[src/rtl/ias_pkg.sv]
// Shared IAS definitions: control-unit phase encoding, opcode constants and opcode classes.
// Imported by the sequencer, its opcode decoder and the sequencer interface.
package ias_pkg;

  localparam int unsigned IasAddrW = 12;
  localparam int unsigned IasWordW = 40;
  localparam int unsigned IasOpcW  = 8;
  localparam int unsigned IasHalfW = IasWordW / 2;

  typedef enum logic [1:0] {
    PhFetch   = 2'b00,
    PhDecode  = 2'b01,
    PhExecute = 2'b10
  } phase_e;

  typedef enum logic [2:0] {
    OpNop     = 3'd0,
    OpLoad    = 3'd1,
    OpArith   = 3'd2,
    OpJump    = 3'd3,
    OpCjump   = 3'd4,
    OpStore   = 3'd5,
    OpShift   = 3'd6,
    OpIllegal = 3'd7
  } op_class_e;

  localparam logic [IasOpcW-1:0] OpcNop         = 8'h00;
  localparam logic [IasOpcW-1:0] OpcLoadMx      = 8'h01;
  localparam logic [IasOpcW-1:0] OpcLoadNegMx   = 8'h02;
  localparam logic [IasOpcW-1:0] OpcLoadAbsMx   = 8'h03;
  localparam logic [IasOpcW-1:0] OpcLoadNAbsMx  = 8'h04;
  localparam logic [IasOpcW-1:0] OpcAddMx       = 8'h05;
  localparam logic [IasOpcW-1:0] OpcSubMx       = 8'h06;
  localparam logic [IasOpcW-1:0] OpcAddAbsMx    = 8'h07;
  localparam logic [IasOpcW-1:0] OpcSubAbsMx    = 8'h08;
  localparam logic [IasOpcW-1:0] OpcLoadMqMx    = 8'h09;
  localparam logic [IasOpcW-1:0] OpcLoadMq      = 8'h0A;
  localparam logic [IasOpcW-1:0] OpcMul         = 8'h0B;
  localparam logic [IasOpcW-1:0] OpcDiv         = 8'h0C;
  localparam logic [IasOpcW-1:0] OpcJumpL       = 8'h0D;
  localparam logic [IasOpcW-1:0] OpcJumpR       = 8'h0E;
  localparam logic [IasOpcW-1:0] OpcJumpPlusL   = 8'h0F;
  localparam logic [IasOpcW-1:0] OpcJumpPlusR   = 8'h10;
  localparam logic [IasOpcW-1:0] OpcStor        = 8'h21;
  localparam logic [IasOpcW-1:0] OpcStorL       = 8'h12;
  localparam logic [IasOpcW-1:0] OpcStorR       = 8'h13;
  localparam logic [IasOpcW-1:0] OpcLsh         = 8'h14;
  localparam logic [IasOpcW-1:0] OpcRsh         = 8'h15;

endpackage

[src/rtl/ias_phase_sequencer_if.sv]
// Bundle between the phase sequencer and its neighbours (control unit, instruction memory,
// datapath). The master side drives phase, memory data and AC status.
interface ias_phase_sequencer_if #(
  parameter int unsigned ADDR_W = ias_pkg::IasAddrW,
  parameter int unsigned WORD_W = ias_pkg::IasWordW,
  parameter int unsigned OPC_W  = ias_pkg::IasOpcW
);
  import ias_pkg::*;

  logic [1:0]        state;
  logic [WORD_W-1:0] mem_rdata;
  logic              ac_nonneg;
  logic              mem_rd;
  logic [ADDR_W-1:0] mem_addr;
  logic [ADDR_W-1:0] pc;
  logic [OPC_W-1:0]  ir;
  logic [ADDR_W-1:0] mar;
  logic              ibr_valid;
  op_class_e         op_class;
  logic              exec_strobe;
  logic              jump_taken;
  logic              illegal_op;
  logic              seq_error;

  modport master (
    output state, mem_rdata, ac_nonneg,
    input  mem_rd, mem_addr, pc, ir, mar, ibr_valid, op_class,
    input  exec_strobe, jump_taken, illegal_op, seq_error
  );

  modport slave (
    input  state, mem_rdata, ac_nonneg,
    output mem_rd, mem_addr, pc, ir, mar, ibr_valid, op_class,
    output exec_strobe, jump_taken, illegal_op, seq_error
  );

endinterface

[src/rtl/ias_opcode_decoder.sv]
// Combinational IAS opcode classifier; also flags jumps, conditional jumps and right-half targets.
module ias_opcode_decoder
  import ias_pkg::*;
(
  input  logic [IasOpcW-1:0] opcode_i,
  output op_class_e          op_class_o,
  output logic               is_jump_o,
  output logic               is_cond_o,
  output logic               jump_right_o
);

  always_comb begin
    op_class_o   = OpIllegal;
    is_jump_o    = 1'b0;
    is_cond_o    = 1'b0;
    jump_right_o = 1'b0;
    case (opcode_i)
      OpcNop: op_class_o = OpNop;
      OpcLoadMx, OpcLoadNegMx, OpcLoadAbsMx, OpcLoadNAbsMx, OpcLoadMqMx, OpcLoadMq:
        op_class_o = OpLoad;
      OpcAddMx, OpcSubMx, OpcAddAbsMx, OpcSubAbsMx, OpcMul, OpcDiv:
        op_class_o = OpArith;
      OpcJumpL: begin
        op_class_o = OpJump;
        is_jump_o  = 1'b1;
      end
      OpcJumpR: begin
        op_class_o   = OpJump;
        is_jump_o    = 1'b1;
        jump_right_o = 1'b1;
      end
      OpcJumpPlusL: begin
        op_class_o = OpCjump;
        is_jump_o  = 1'b1;
        is_cond_o  = 1'b1;
      end
      OpcJumpPlusR: begin
        op_class_o   = OpCjump;
        is_jump_o    = 1'b1;
        is_cond_o    = 1'b1;
        jump_right_o = 1'b1;
      end
      OpcStor, OpcStorL, OpcStorR: op_class_o = OpStore;
      OpcLsh, OpcRsh:              op_class_o = OpShift;
      default: ;
    endcase
  end

endmodule

[src/rtl/ias_phase_sequencer.sv]
// Follows the control unit's FETCH/DECODE/EXECUTE phases: issues word reads, splits words via
// the IBR into ir/mar, and updates PC on execute. Pulses and mem_rd are combinational.
module ias_phase_sequencer
  import ias_pkg::*;
#(
  parameter int unsigned       ADDR_W   = IasAddrW,
  parameter int unsigned       WORD_W   = IasWordW,
  parameter int unsigned       OPC_W    = IasOpcW,
  parameter logic [ADDR_W-1:0] PC_RESET = '0
) (
  input logic                  clk,
  input logic                  reset,
  ias_phase_sequencer_if.slave bus_io
);

  localparam int unsigned HalfW = WORD_W / 2;

  logic [1:0]        prev_state_q, prev_state_d;
  logic [ADDR_W-1:0] pc_q, pc_d;
  logic [ADDR_W-1:0] mar_q, mar_d;
  logic [OPC_W-1:0]  ir_q, ir_d;
  logic [HalfW-1:0]  ibr_q, ibr_d;
  logic              ibr_valid_q, ibr_valid_d;
  logic              right_pending_q, right_pending_d;
  logic              seq_error_q, seq_error_d;

  logic      legal, act, take_jump;
  logic      mem_rd, exec_strobe, illegal_op;
  op_class_e op_class;
  logic      is_jump, is_cond, jump_right;

  ias_opcode_decoder u_decoder (
    .opcode_i    (ir_q),
    .op_class_o  (op_class),
    .is_jump_o   (is_jump),
    .is_cond_o   (is_cond),
    .jump_right_o(jump_right)
  );

  always_comb begin
    legal = (prev_state_q == PhExecute && bus_io.state == PhFetch)  ||
            (prev_state_q == PhFetch   && bus_io.state == PhDecode) ||
            (prev_state_q == PhDecode  && bus_io.state == PhExecute);
    // Once a phase-order violation is seen the block stays frozen until reset.
    act = legal && !seq_error_q;

    prev_state_d    = bus_io.state;
    seq_error_d     = seq_error_q | ~legal;
    pc_d            = pc_q;
    mar_d           = mar_q;
    ir_d            = ir_q;
    ibr_d           = ibr_q;
    ibr_valid_d     = ibr_valid_q;
    right_pending_d = right_pending_q;
    mem_rd          = 1'b0;
    exec_strobe     = 1'b0;
    illegal_op      = 1'b0;
    take_jump       = 1'b0;

    if (act) begin
      case (bus_io.state)
        PhFetch: mem_rd = ~ibr_valid_q;
        PhDecode: begin
          if (ibr_valid_q) begin
            ir_d        = ibr_q[HalfW-1 -: OPC_W];
            mar_d       = ibr_q[ADDR_W-1:0];
            ibr_valid_d = 1'b0;
            pc_d        = pc_q + ADDR_W'(1);
          end else if (right_pending_q) begin
            ir_d            = bus_io.mem_rdata[HalfW-1 -: OPC_W];
            mar_d           = bus_io.mem_rdata[ADDR_W-1:0];
            right_pending_d = 1'b0;
            pc_d            = pc_q + ADDR_W'(1);
          end else begin
            ir_d        = bus_io.mem_rdata[WORD_W-1 -: OPC_W];
            mar_d       = bus_io.mem_rdata[WORD_W-OPC_W-1 -: ADDR_W];
            ibr_d       = bus_io.mem_rdata[HalfW-1:0];
            ibr_valid_d = 1'b1;
          end
        end
        PhExecute: begin
          exec_strobe = 1'b1;
          illegal_op  = (op_class == OpIllegal);
          take_jump   = is_jump && (!is_cond || bus_io.ac_nonneg);
          // A taken jump discards any right instruction still held in the IBR.
          if (take_jump) begin
            pc_d            = mar_q;
            ibr_valid_d     = 1'b0;
            right_pending_d = jump_right;
          end
        end
        default: ;
      endcase
    end
  end

  always_ff @(posedge clk) begin
    if (!reset) begin
      prev_state_q    <= PhExecute;
      pc_q            <= PC_RESET;
      mar_q           <= '0;
      ir_q            <= '0;
      ibr_q           <= '0;
      ibr_valid_q     <= 1'b0;
      right_pending_q <= 1'b0;
      seq_error_q     <= 1'b0;
    end else begin
      prev_state_q    <= prev_state_d;
      pc_q            <= pc_d;
      mar_q           <= mar_d;
      ir_q            <= ir_d;
      ibr_q           <= ibr_d;
      ibr_valid_q     <= ibr_valid_d;
      right_pending_q <= right_pending_d;
      seq_error_q     <= seq_error_d;
    end
  end

  assign bus_io.mem_rd      = mem_rd;
  assign bus_io.mem_addr    = pc_q;
  assign bus_io.pc          = pc_q;
  assign bus_io.ir          = ir_q;
  assign bus_io.mar         = mar_q;
  assign bus_io.ibr_valid   = ibr_valid_q;
  assign bus_io.op_class    = op_class;
  assign bus_io.exec_strobe = exec_strobe;
  assign bus_io.jump_taken  = take_jump;
  assign bus_io.illegal_op  = illegal_op;
  assign bus_io.seq_error   = seq_error_q;

endmodule
[src/flat_wrapper.sv]
// flat-port wrapper written by rule: the top's interface ports become plain ports
module ias_phase_sequencer_flat import ias_pkg::*;
#(
  parameter int unsigned       ADDR_W   = IasAddrW,
  parameter int unsigned       WORD_W   = IasWordW,
  parameter int unsigned       OPC_W    = IasOpcW,
  parameter logic [ADDR_W-1:0] PC_RESET = '0
)
  (clk, reset, bus_io_state, bus_io_mem_rdata, bus_io_ac_nonneg, bus_io_mem_rd, bus_io_mem_addr, bus_io_pc, bus_io_ir, bus_io_mar, bus_io_ibr_valid, bus_io_op_class, bus_io_exec_strobe, bus_io_jump_taken, bus_io_illegal_op, bus_io_seq_error);
  ias_phase_sequencer_if #(.ADDR_W(ADDR_W), .WORD_W(WORD_W), .OPC_W(OPC_W)) bus_io_i ();
  input logic clk;
  input logic reset;
  input wire logic [$bits(bus_io_i.state)-1:0] bus_io_state;
  input wire logic [$bits(bus_io_i.mem_rdata)-1:0] bus_io_mem_rdata;
  input wire logic [$bits(bus_io_i.ac_nonneg)-1:0] bus_io_ac_nonneg;
  output wire logic [$bits(bus_io_i.mem_rd)-1:0] bus_io_mem_rd;
  output wire logic [$bits(bus_io_i.mem_addr)-1:0] bus_io_mem_addr;
  output wire logic [$bits(bus_io_i.pc)-1:0] bus_io_pc;
  output wire logic [$bits(bus_io_i.ir)-1:0] bus_io_ir;
  output wire logic [$bits(bus_io_i.mar)-1:0] bus_io_mar;
  output wire logic [$bits(bus_io_i.ibr_valid)-1:0] bus_io_ibr_valid;
  output wire logic [$bits(bus_io_i.op_class)-1:0] bus_io_op_class;
  output wire logic [$bits(bus_io_i.exec_strobe)-1:0] bus_io_exec_strobe;
  output wire logic [$bits(bus_io_i.jump_taken)-1:0] bus_io_jump_taken;
  output wire logic [$bits(bus_io_i.illegal_op)-1:0] bus_io_illegal_op;
  output wire logic [$bits(bus_io_i.seq_error)-1:0] bus_io_seq_error;
  assign bus_io_i.state = bus_io_state;
  assign bus_io_i.mem_rdata = bus_io_mem_rdata;
  assign bus_io_i.ac_nonneg = bus_io_ac_nonneg;
  assign bus_io_mem_rd = bus_io_i.mem_rd;
  assign bus_io_mem_addr = bus_io_i.mem_addr;
  assign bus_io_pc = bus_io_i.pc;
  assign bus_io_ir = bus_io_i.ir;
  assign bus_io_mar = bus_io_i.mar;
  assign bus_io_ibr_valid = bus_io_i.ibr_valid;
  assign bus_io_op_class = bus_io_i.op_class;
  assign bus_io_exec_strobe = bus_io_i.exec_strobe;
  assign bus_io_jump_taken = bus_io_i.jump_taken;
  assign bus_io_illegal_op = bus_io_i.illegal_op;
  assign bus_io_seq_error = bus_io_i.seq_error;
  ias_phase_sequencer #(.ADDR_W(ADDR_W), .WORD_W(WORD_W), .OPC_W(OPC_W), .PC_RESET(PC_RESET)) u_core (.clk(clk), .reset(reset), .bus_io(bus_io_i));
endmodule
[config.mk]
export PLATFORM = ihp-sg13g2
export DESIGN_NAME = ias_phase_sequencer_flat
export DESIGN_NICKNAME = d
export VERILOG_FILES = /design/src/rtl/ias_pkg.sv /design/src/rtl/ias_phase_sequencer_if.sv /design/src/rtl/ias_opcode_decoder.sv /design/src/rtl/ias_phase_sequencer.sv /design/src/flat_wrapper.sv
export SDC_FILE = /design/constraint.sdc
export NUM_CORES = 1
export LEC_CHECK = 0
export BUFFER_PORTS_ARGS = -buffer_cell sg13g2_buf_2
export CORE_ASPECT_RATIO = 0.8
export CORE_MARGIN = 20
export CORE_UTILIZATION = 50
export CTS_CLUSTER_DIAMETER = 150
export CTS_CLUSTER_SIZE = 5
export DETAILED_ROUTE_END_ITERATION = 10
export PLACE_DENSITY = 0.76
export SKIP_CTS_REPAIR_TIMING = 1
export SLEW_MARGIN = 20
export SYNTH_ARGS = -nofsm -noshare
export SYNTH_HDL_FRONTEND = slang
export SYNTH_SLANG_ARGS = --single-unit
[constraint.sdc]
create_clock -name clk -period 4.7 [get_ports clk]
set_clock_uncertainty 0.2 [all_clocks]
set_input_delay 0.705 -clock clk [delete_from_list [all_inputs] [get_ports clk]]
set_output_delay 0.705 -clock clk [all_outputs]
set_load 0.01 [all_outputs]
==> results of run 1 <==
critical path, delay by kind of cell:
kind | cells | cell delay [ns]
compound gates | 1 | 0.18
buf+inv | 2 | 0.21
simple gates | 3 | 0.59
power by group:
part	total [mW]	switching, mW	internal, mW
Combinational	0.0618	0.0367	0.0251
Clock	0.406	0.145	0.260
Sequential	0.665	0.00317	0.662
worst paths after layout:
path / from / end / slack, ns / depth (start not counted)
worst min register to register: u_core.ibr_q[11] / u_core.ibr_q[11] / 0.11 / 2
worst max-delay path: bus_io_state[1] / bus_io_jump_taken / 2.11 / 6
worst min-delay path: u_core.ibr_q[11] / u_core.ibr_q[11] / 0.11 / 2
worst max register to register: u_core.bus_io.ir[4] / u_core.bus_io.mem_addr[0] / 2.67 / 7
kinds of logic (layout without fill, tap and decap cells):
| kind of cell | after synthesis | in the layout | share of synthesized area [%] |
|---|---|---|---|
| compound gates | 141 | 141 | 20.2 |
| xor+xnor | 1 | 1 | 0.225 |
| buf+inv | 62 | 175 | 7.59 |
| flops | 57 | 57 | 43.2 |
| mux | 3 | 3 | 0.871 |
| other cells | 1 | 57 | 0.112 |
| simple gates | 210 | 210 | 27.8 |
routing by layer:
layer / vias to the layer above / wire (um) / GRT usage, %
Metal5: - / 0 / 0
Metal1: 1899 / - / -
Metal2: 1530 / 7670 / 20.9
Metal3: 56 / 6540 / 13.4
Metal4: 0 / 250 / 0
state kept, by name (all words and copies together) (netlist names):
name                     count
u_core.bus_io.ibr_valid      1
u_core.bus_io.ir             8
u_core.bus_io.mar           12
u_core.bus_io.mem_addr      12
u_core.bus_io.seq_error      1
u_core.ibr_q                20
u_core.prev_state_q          2
u_core.right_pending_q       1
cell type report:
| class | instances | area (um2) | share of cell area [%] |
|---|---|---|---|
| multi-input combinational | 355 | 3170 | 39.3 |
| sequential | 57 | 2790 | 34.7 |
| timing repair buffer | 140 | 1190 | 14.8 |
| tie | 57 | 414 | 5.14 |
| clock buffer | 17 | 392 | 4.86 |
| inverter | 11 | 59.9 | 0.743 |
| clock inverter | 7 | 38.1 | 0.473 |
cell usage after synthesis (2+ instances only):
master / n
a21oi_1: 107
dfrbpq_1: 57
nand2_1: 55
nor2_1: 53
nand2b_1: 47
buf_1: 42
o21ai_1: 26
inv_1: 11
and2_1: 10
nor3_1: 10
nand3_1: 8
a21o_1: 6
buf_2: 6
nand4_1: 4
nor2b_1: 4
nor4_1: 4
buf_8: 3
nand3b_1: 3
or2_1: 3
a22oi_1: 2
and4_1: 2
mux2_1: 2
nand2b_2: 2
nor4_2: 2
==> flow_metrics.tcl, run 1 <==
set metrics [dict create \
    vias 3485 \
    floorplan.initialDensity_pct 51.9 \
    timing.critical_path.required_ns 3.80 \
    cts_tree "done" \
    post_synth_main_area_contributors "dfrbpq_1 43%, a21oi_1 15%, nand2b_1 6.6%, nand2_1 6.2%, nor2_1 6.0%" \
    synth_flop_type "dfrbpq_1" \
    grt_first_pass_wirelength_mm 22.7 \
    syn_avg_cell_area_um2 13.6 \
    tapcell.inserted 0 \
    fp-row-count 26 \
    n_fill_cell 669 \
    postLayoutCellArea_um2 8060 \
    timing_worst_setup_path_type "primary input to output port" \
    rsz0062_at_grt "false" \
    cts_htree_levels 4 \
    critical_path.max_fanout 8 \
    drv_fanout 1 \
    final_common_cell "a21oi_1" \
    timing.final.crit_share_pct 55.1 \
    slew_headroom_pct 83.9 \
    detail_route.first_pass.iterations 4 \
    placed_area_um2 7630 \
    drt-total-wl_mm 14.5 \
    endpoint_kind "output port" \
    timing.critical_path.slowest_stage_cell "nor2b_1" \
    detailedRoute.firstIterationViolations 199 \
    maxCapViolations 0 \
    place_inst 620 \
    syn_inst 475 \
    cts.root.buffer_cell "buf_4" \
    clock_latency_ns 0.33 \
    synth-seq-cells 57 \
    power.leakage_nw 313 \
    synth.distinct_cells 30 \
    path_clk_slew_ns 0.03 \
    design.die.area_um2 23700 \
    finalNetCount 684 \
    cts.path.max_buffers 2 \
    final_cell_mix "107 x a21oi_1, 97 x buf_2, 57 x dfrbpq_1, 57 x tiehi, 55 x nand2_1" \
    final-instance-count-excl-fill 644 \
    worst_path_most_repeated_cell "buf_2" \
    hold_ws_ns 0.106 \
    maximum_number_of_pins_on_one_net_before_global_route_repair 17 \
    outcome "complete, but fails checks" \
    report.final.setup_viol 0 \
    period_minus_slack_ns 2.59 \
    yosysSeqAreaShare_pct 43.2 \
    crit_arrival_ns 1.68 \
    yosysWarningCount 1 \
    vias_in_the_first_global_route 3631 \
    core_area_um2 12500 \
    die_y_um 142 \
    vias_per_cell 5.41 \
    critical_path.max_stage_delay_ns 0.29 \
    final-max-slew-violation-count 0 \
    tritoncts.num_buffers 17 \
    dpl_worst_slack_ns 2.12 \
    antenna_found_initial 0 \
    cellPowerDensity_nw_per_um2 141 \
    timing_worst_slew_pin_value_ns 0.403 \
    globalRouteOverflowTotal 0 \
    utilization_pct 64.7 \
    hold_violations 0 \
    hold_class "register to register" \
    yosys.area.top_type_share_pct 43.2 \
    max-vdd-ir-drop_v 0.00252 \
    port_buffers 97 \
    cts.sink_count 57 \
    synthToLayoutAreaGrowth_pct 24.8 \
    global_route.usage.total_pct 8.31 \
    drc_errors 0 \
    cp_cell_sequence "buf_2, nor2b_1, nand3b_1, a21o_1, nor2_1, buf_2" \
    violations "max-fanout violations" \
    cell_type_contributing_the_most_total_cell_area_after_synthesis "dfrbpq_1" \
    dpl.hpwl_mm 11.6 \
    drt.antenna.violating_nets 0 \
    post_route_cells_drive_above_1_share_pct 18.6 \
    routedWlPerCell_um 22.5 \
    globalplace.congestion 0.540 \
    max_clock_freq_mhz 386 \
    post_synth_instance_area_um2 6460 \
    setup_tns_ns 0 \
    n_antenna_cell 0 \
    post-route-worst-setup-slack_ns 2.11 \
    worst_setup_path_start_kind "primary input" \
    die_x_um 167 \
    power_mw 1.13 \
    floorplan.io_pins 98 \
]
(Power assumes the default switching activity.)
==> run 2: changes to the inputs <==
==> constraint.sdc (replaced) <==
create_clock -name clk -period 2.56 [get_ports clk]
set_clock_uncertainty 0.2 [all_clocks]
set_input_delay 0.384 -clock clk [delete_from_list [all_inputs] [get_ports clk]]
set_output_delay 0.384 -clock clk [all_outputs]
set_load 0.01 [all_outputs]
==> run 2 against run 1 <==
The flow still finishes with violations (max-fanout violations). Count of clock-buffer cells in the layout unchanged. Core utilization rose by 0.13 points. Global-route usage increased by 0.25 points. Largest power group unchanged.
==> flow_metrics.tcl, run 2 (synthesis gave the netlist of run 1 again) <==
set metrics [dict create \
    outcome "complete, but fails checks" \
    violations "max-fanout violations" \
    dr_wl_metal3_mm 6.73 \
    utilization_pct 64.8 \
    power.leakage_nw 304 \
    max_clock_freq_mhz 479 \
    dpl.hpwl_mm 11.6 \
    die_x_um 167 \
    worst_setup_path_start_kind "register" \
    final-max-slew-violation-count 0 \
    finalNetCount 686 \
    n_antenna_cell 0 \
    globalplace.congestion 0.543 \
    drc_errors 0 \
    antenna_found_initial 0 \
    route.layer.metal2.wl_mm 7.52 \
    cts.sink_count 57 \
    clock_latency_ns 0.33 \
    path_clk_slew_ns 0.03 \
    hold_ws_ns 0.0285 \
    floorplan.initialDensity_pct 51.9 \
    hold_class "primary input to register" \
    critical_path.max_fanout 7 \
    final-instance-count-excl-fill 646 \
    setup_tns_ns 0 \
    final-seq-area_um2 2790 \
    cts_tree "done" \
    cts.path.max_buffers 2 \
    timing.final.crit_share_pct 81.5 \
    timing_worst_setup_path_type "register to output port" \
    timing_worst_slew_pin_value_ns 0.371 \
    largest_register "u_core.ibr_q" \
    grt_first_pass_wirelength_mm 23.4 \
    vias_in_the_first_global_route 3724 \
    maxUsedRoutingLayer "Metal4" \
    critical_path.max_stage_delay_ns 0.30 \
    maxCapViolations 0 \
    timing.critical_path.slowest_stage_cell "nor4_2" \
    detail_route.first_pass.iterations 4 \
    drv_fanout 1 \
    floorplan.io_pins 98 \
    n_fill_cell 703 \
    global_route.usage.total_pct 8.56 \
    period_minus_slack_ns 2.09 \
    detailedRoute.firstIterationViolations 210 \
    hold_violations 0 \
    crit_arrival_ns 1.50 \
    timing.critical_path.required_ns 1.98 \
    die_y_um 142 \
    flip_flop_count_of_the_largest_register_after_layout 20 \
    min-delay-start "bus_io_mem_rdata[6]" \
    multiInputGateArea_um2 3170 \
    max-vdd-ir-drop_v 0.00721 \
    min_delay_worst_endpoint "u_core.ibr_q[6]" \
    cts_htree_levels 4 \
    core_area_um2 12500 \
    reg2reg_setup_slack_ns 0.58 \
    drt-total-wl_mm 14.5 \
    design.die.area_um2 23700 \
    fp-row-count 26 \
    post_route_cells_drive_above_1_share_pct 18.7 \
    place_inst 622 \
    final_common_cell "a21oi_1" \
    cellPowerDensity_nw_per_um2 259 \
    final_cell_mix "107 x a21oi_1, 98 x buf_2, 57 x dfrbpq_1, 57 x tiehi, 55 x nand2_1" \
    wl_metal4_um 290 \
    cp_cell_sequence "nor4_2, nand4_1, a21o_1, nor2_1, buf_2" \
    vias_per_cell 5.57 \
    endpoint_kind "output port" \
    reg2reg_depth 7 \
    drt.antenna.violating_nets 0 \
    globalRouteOverflowTotal 0 \
    r2r_end "u_core.bus_io.mem_addr[0]" \
    report.final.setup_viol 0 \
    holdPathStages 3 \
    maximum_number_of_pins_on_one_net_before_global_route_repair 17 \
    cts.root.buffer_cell "buf_4" \
    tapcell.inserted 0 \
    tritoncts.num_buffers 17 \
    vias 3599 \
    rsz0062_at_grt "false" \
    port_buffers 97 \
    synthToLayoutAreaGrowth_pct 25.0 \
    slew_headroom_pct 85.2 \
    routedWlPerCell_um 22.5 \
    crit-reg2reg-launch "u_core.bus_io.ir[5]" \
]
## run 2: worst max-delay path by stage
| stage | start | to | slack [ns] | cells past startpoint |
|---|---|---|---|---|
| after CTS | u_core.bus_io.ir[5] | bus_io_jump_taken | 0.47 | 5 |
| after global placement | bus_io_state[1] | u_core.bus_io.mem_addr[0] | 0.62 | 8 |
| after detailed placement | bus_io_state[1] | u_core.ibr_q[10] | 0.50 | 9 |
| after global routing | u_core.bus_io.ir[5] | bus_io_jump_taken | 0.28 | 5 |
| final | u_core.bus_io.ir[5] | bus_io_jump_taken | 0.47 | 5 |
| after floorplan | bus_io_state[1] | u_core.bus_io.mem_addr[8] | 0.89 | 9 |
## run 2: power breakdown
group	internal [mW]	switching, mW	total, mW
registers	1.22	0.00571	1.22
clock network	0.478	0.274	0.752
logic	0.0466	0.0674	0.114
total	1.74	0.347	2.09
## run 2: routing by layer
| metal | global-route usage, % | vias up |
|---|---|---|
| Metal2 | 21.0 | 1618 |
| Metal1 | - | 1908 |
| Metal3 | 14.1 | 73 |
| Metal5 | 0 | - |
| Metal4 | 0 | 0 |
## run 2: cell type report
| cell class | count | share of cell area, % |
|---|---|---|
| Sequential cell | 57 | 34.6 |
| Inverter | 11 | 0.742 |
| Clock inverter | 7 | 0.472 |
| Tie cell | 57 | 5.12 |
| Clock buffer | 17 | 4.86 |
| Timing Repair Buffer | 142 | 15.0 |
| Multi-Input combinational cell | 355 | 39.2 |
## run 2: critical path: cells and delay by family, from the launching register on
family | cells | cell delay (ns)
and+or+nand+nor | 3 | 0.64
DFF | 1 | 0.23
AOI/OAI and AO/OA | 1 | 0.19
buffers and inverters | 1 | 0.12
## run 2: through the flow
step	setup slack, ns	cell area, um2	total power, mW
6_report	0.473	8070	2.09
5_1_grt	0.278	8070	2.15
4_1_cts	0.468	8070	2.10
3_5_place_dp	0.502	7640	1.34
3_3_place_gp	0.623	7640	1.34
2_1_floorplan	0.885	6860	1.30
==> run 3: changes to the inputs <==
--- a/config.mk
+++ b/config.mk
@@ -12,7 +12,7 @@
 export CTS_CLUSTER_DIAMETER = 150
 export CTS_CLUSTER_SIZE = 5
 export DETAILED_ROUTE_END_ITERATION = 10
-export PLACE_DENSITY = 0.76
+export PLACE_DENSITY = 0.79
 export SKIP_CTS_REPAIR_TIMING = 1
 export SLEW_MARGIN = 20
 export SYNTH_ARGS = -nofsm -noshare
==> constraint.sdc (replaced) <==
create_clock -name clk -period 1.7 [get_ports clk]
set_clock_uncertainty 0.2 [all_clocks]
set_input_delay 0.255 -clock clk [delete_from_list [all_inputs] [get_ports clk]]
set_output_delay 0.255 -clock clk [all_outputs]
set_load 0.01 [all_outputs]
==> run 3 against run 2 <==
Global-route usage decreased by 0.071 points. Sequential power grew 51%. Core utilization increased by 4.2 points. Die area unchanged. Combinational power grew 82%. Non-clock buffer count grew 36. Largest power group unchanged. Worst setup slack got worse by 0.50 ns. The flow finishes with violations (max-fanout violations, negative setup slack).
==> flow_metrics.tcl, run 3 (synthesis gave the netlist of run 1 again) <==
set metrics [dict create \
    die_y_um 142 \
    port_buffers 97 \
    antenna_found_initial 0 \
    report.final.setup_viol 2 \
    period_minus_slack_ns 1.73 \
    slew_headroom_pct 92.0 \
    maximum_number_of_pins_on_one_net_before_global_route_repair 17 \
    drv_fanout 1 \
    drt-total-wl_mm 15.1 \
    crit_arrival_ns 1.27 \
    n_antenna_cell 0 \
    route.layer.metal2.wl_mm 7.90 \
    power.leakage_nw 289 \
    tritoncts.num_buffers 17 \
    rsz0062_at_grt "true" \
    maxCapViolations 0 \
    place_inst 632 \
    globalplace.congestion 0.547 \
    power_mw 3.18 \
    drc_errors 0 \
    design.die.area_um2 23700 \
    floorplan.initialDensity_pct 51.9 \
    max-vdd-ir-drop_v 0.00560 \
    clock_latency_ns 0.33 \
    min-delay-start "reset" \
    cellPowerDensity_nw_per_um2 370 \
    worst_setup_path_start_kind "register" \
    timing.critical_path.from "u_core.bus_io.ir[4]" \
    cts_htree_levels 4 \
    path_clk_slew_ns 0.03 \
    dr_wl_metal3_mm 6.77 \
    routedWlPerCell_um 22.2 \
    global_route.usage.total_pct 8.49 \
    final-instance-count-excl-fill 682 \
    cts.root.buffer_cell "buf_4" \
    largest_register "u_core.ibr_q" \
    vias 3736 \
    synthToLayoutAreaGrowth_pct 33.2 \
    timing_worst_slew_pin_value_ns 0.201 \
    hold_violations 0 \
    violations "max-fanout violations, negative setup slack" \
    final-max-slew-violation-count 0 \
    floorplan.io_pins 98 \
    dpl.hpwl_mm 11.7 \
    timing_worst_setup_path_type "register to output port" \
    hold_class "primary input to register" \
    timing.critical_path.required_ns 1.24 \
    vias_in_the_first_global_route 3728 \
    grt_first_pass_wirelength_mm 23.2 \
    critical_path.max_fanout 6 \
    wl_metal4_um 472 \
    post-route-worst-setup-slack_ns -0.0299 \
    detail_route.first_pass.iterations 4 \
    post_route_cells_drive_above_1_share_pct 20.5 \
    fp-row-count 26 \
    tapcell.inserted 0 \
    timing.final.crit_share_pct 102 \
    flip_flop_count_of_the_largest_register_after_layout 20 \
    utilization_pct 69.1 \
    n_fill_cell 634 \
    outcome "complete, but fails checks" \
    cts.sink_count 57 \
    cts_tree "done" \
    globalRouteOverflowTotal 0 \
    detailedRoute.firstIterationViolations 252 \
    cts.path.max_buffers 2 \
    drt.antenna.violating_nets 0 \
    max_clock_freq_mhz 578 \
    final_cell_mix "105 x a21oi_1, 105 x buf_2, 57 x tiehi, 55 x nand2_1, 52 x nor2_1" \
    finalNetCount 722 \
    die_x_um 167 \
    vias_per_cell 5.48 \
    crit-reg2reg-launch "u_core.bus_io.ir[4]" \
    dpl_worst_slack_ns 0.0471 \
    core_area_um2 12500 \
    endpoint_kind "output port" \
]
[run 3: final cells by class]
class | count | area (um2) | area share (%)
Multi-Input combinational cell | 355 | 3200 | 37.2
Sequential cell | 57 | 2800 | 32.6
Timing Repair Buffer | 178 | 1700 | 19.7
Tie cell | 57 | 414 | 4.81
Clock buffer | 17 | 392 | 4.56
Inverter | 11 | 59.9 | 0.696
Clock inverter | 7 | 38.1 | 0.443
[run 3: power by group]
group / total (mW) / internal, mW / switching, mW
Sequential: 1.84 / 1.83 / 0.00922
Clock: 1.14 / 0.720 / 0.416
Combinational: 0.208 / 0.0995 / 0.108
[run 3: critical path: stages (launching register included)]
cell      delay (ns)
dfrbpq_2        0.21
nor2b_1         0.17
nand4_1         0.13
buf_2           0.12
a21o_1          0.15
nor2_2          0.08
buf_2           0.10
[run 3: metrics by stage]
| stage | setup TNS, ns | area, um2 | hold WS [ns] |
|---|---|---|---|
| 3_5_place_dp | 0 | 7740 | 0.0951 |
| 3_3_place_gp | 0 | 7740 | 0.0929 |
| 4_1_cts | -0.259 | 8170 | -0.108 |
| 6_report | -0.0363 | 8600 | 0.00652 |
| 5_1_grt | -0.397 | 8600 | 0.00724 |
| 2_1_floorplan | 0 | 6860 | 0.0840 |
[run 3: worst paths after layout]
path | end | slack (ns) | cells after the start
min | u_core.prev_state_q[0] | 0.007 | 3
min reg2reg | u_core.ibr_q[11] | 0.10 | 2
max reg2reg | u_core.bus_io.mem_addr[8] | 0.09 | 8
max | bus_io_jump_taken | -0.03 | 6
[run 3: layer usage]
layer / part of all wire, % / track usage (%)
Metal4: 3.1 / 0
Metal3: 45 / 13.7
Metal2: 52 / 21.3
Metal5: 0 / 0
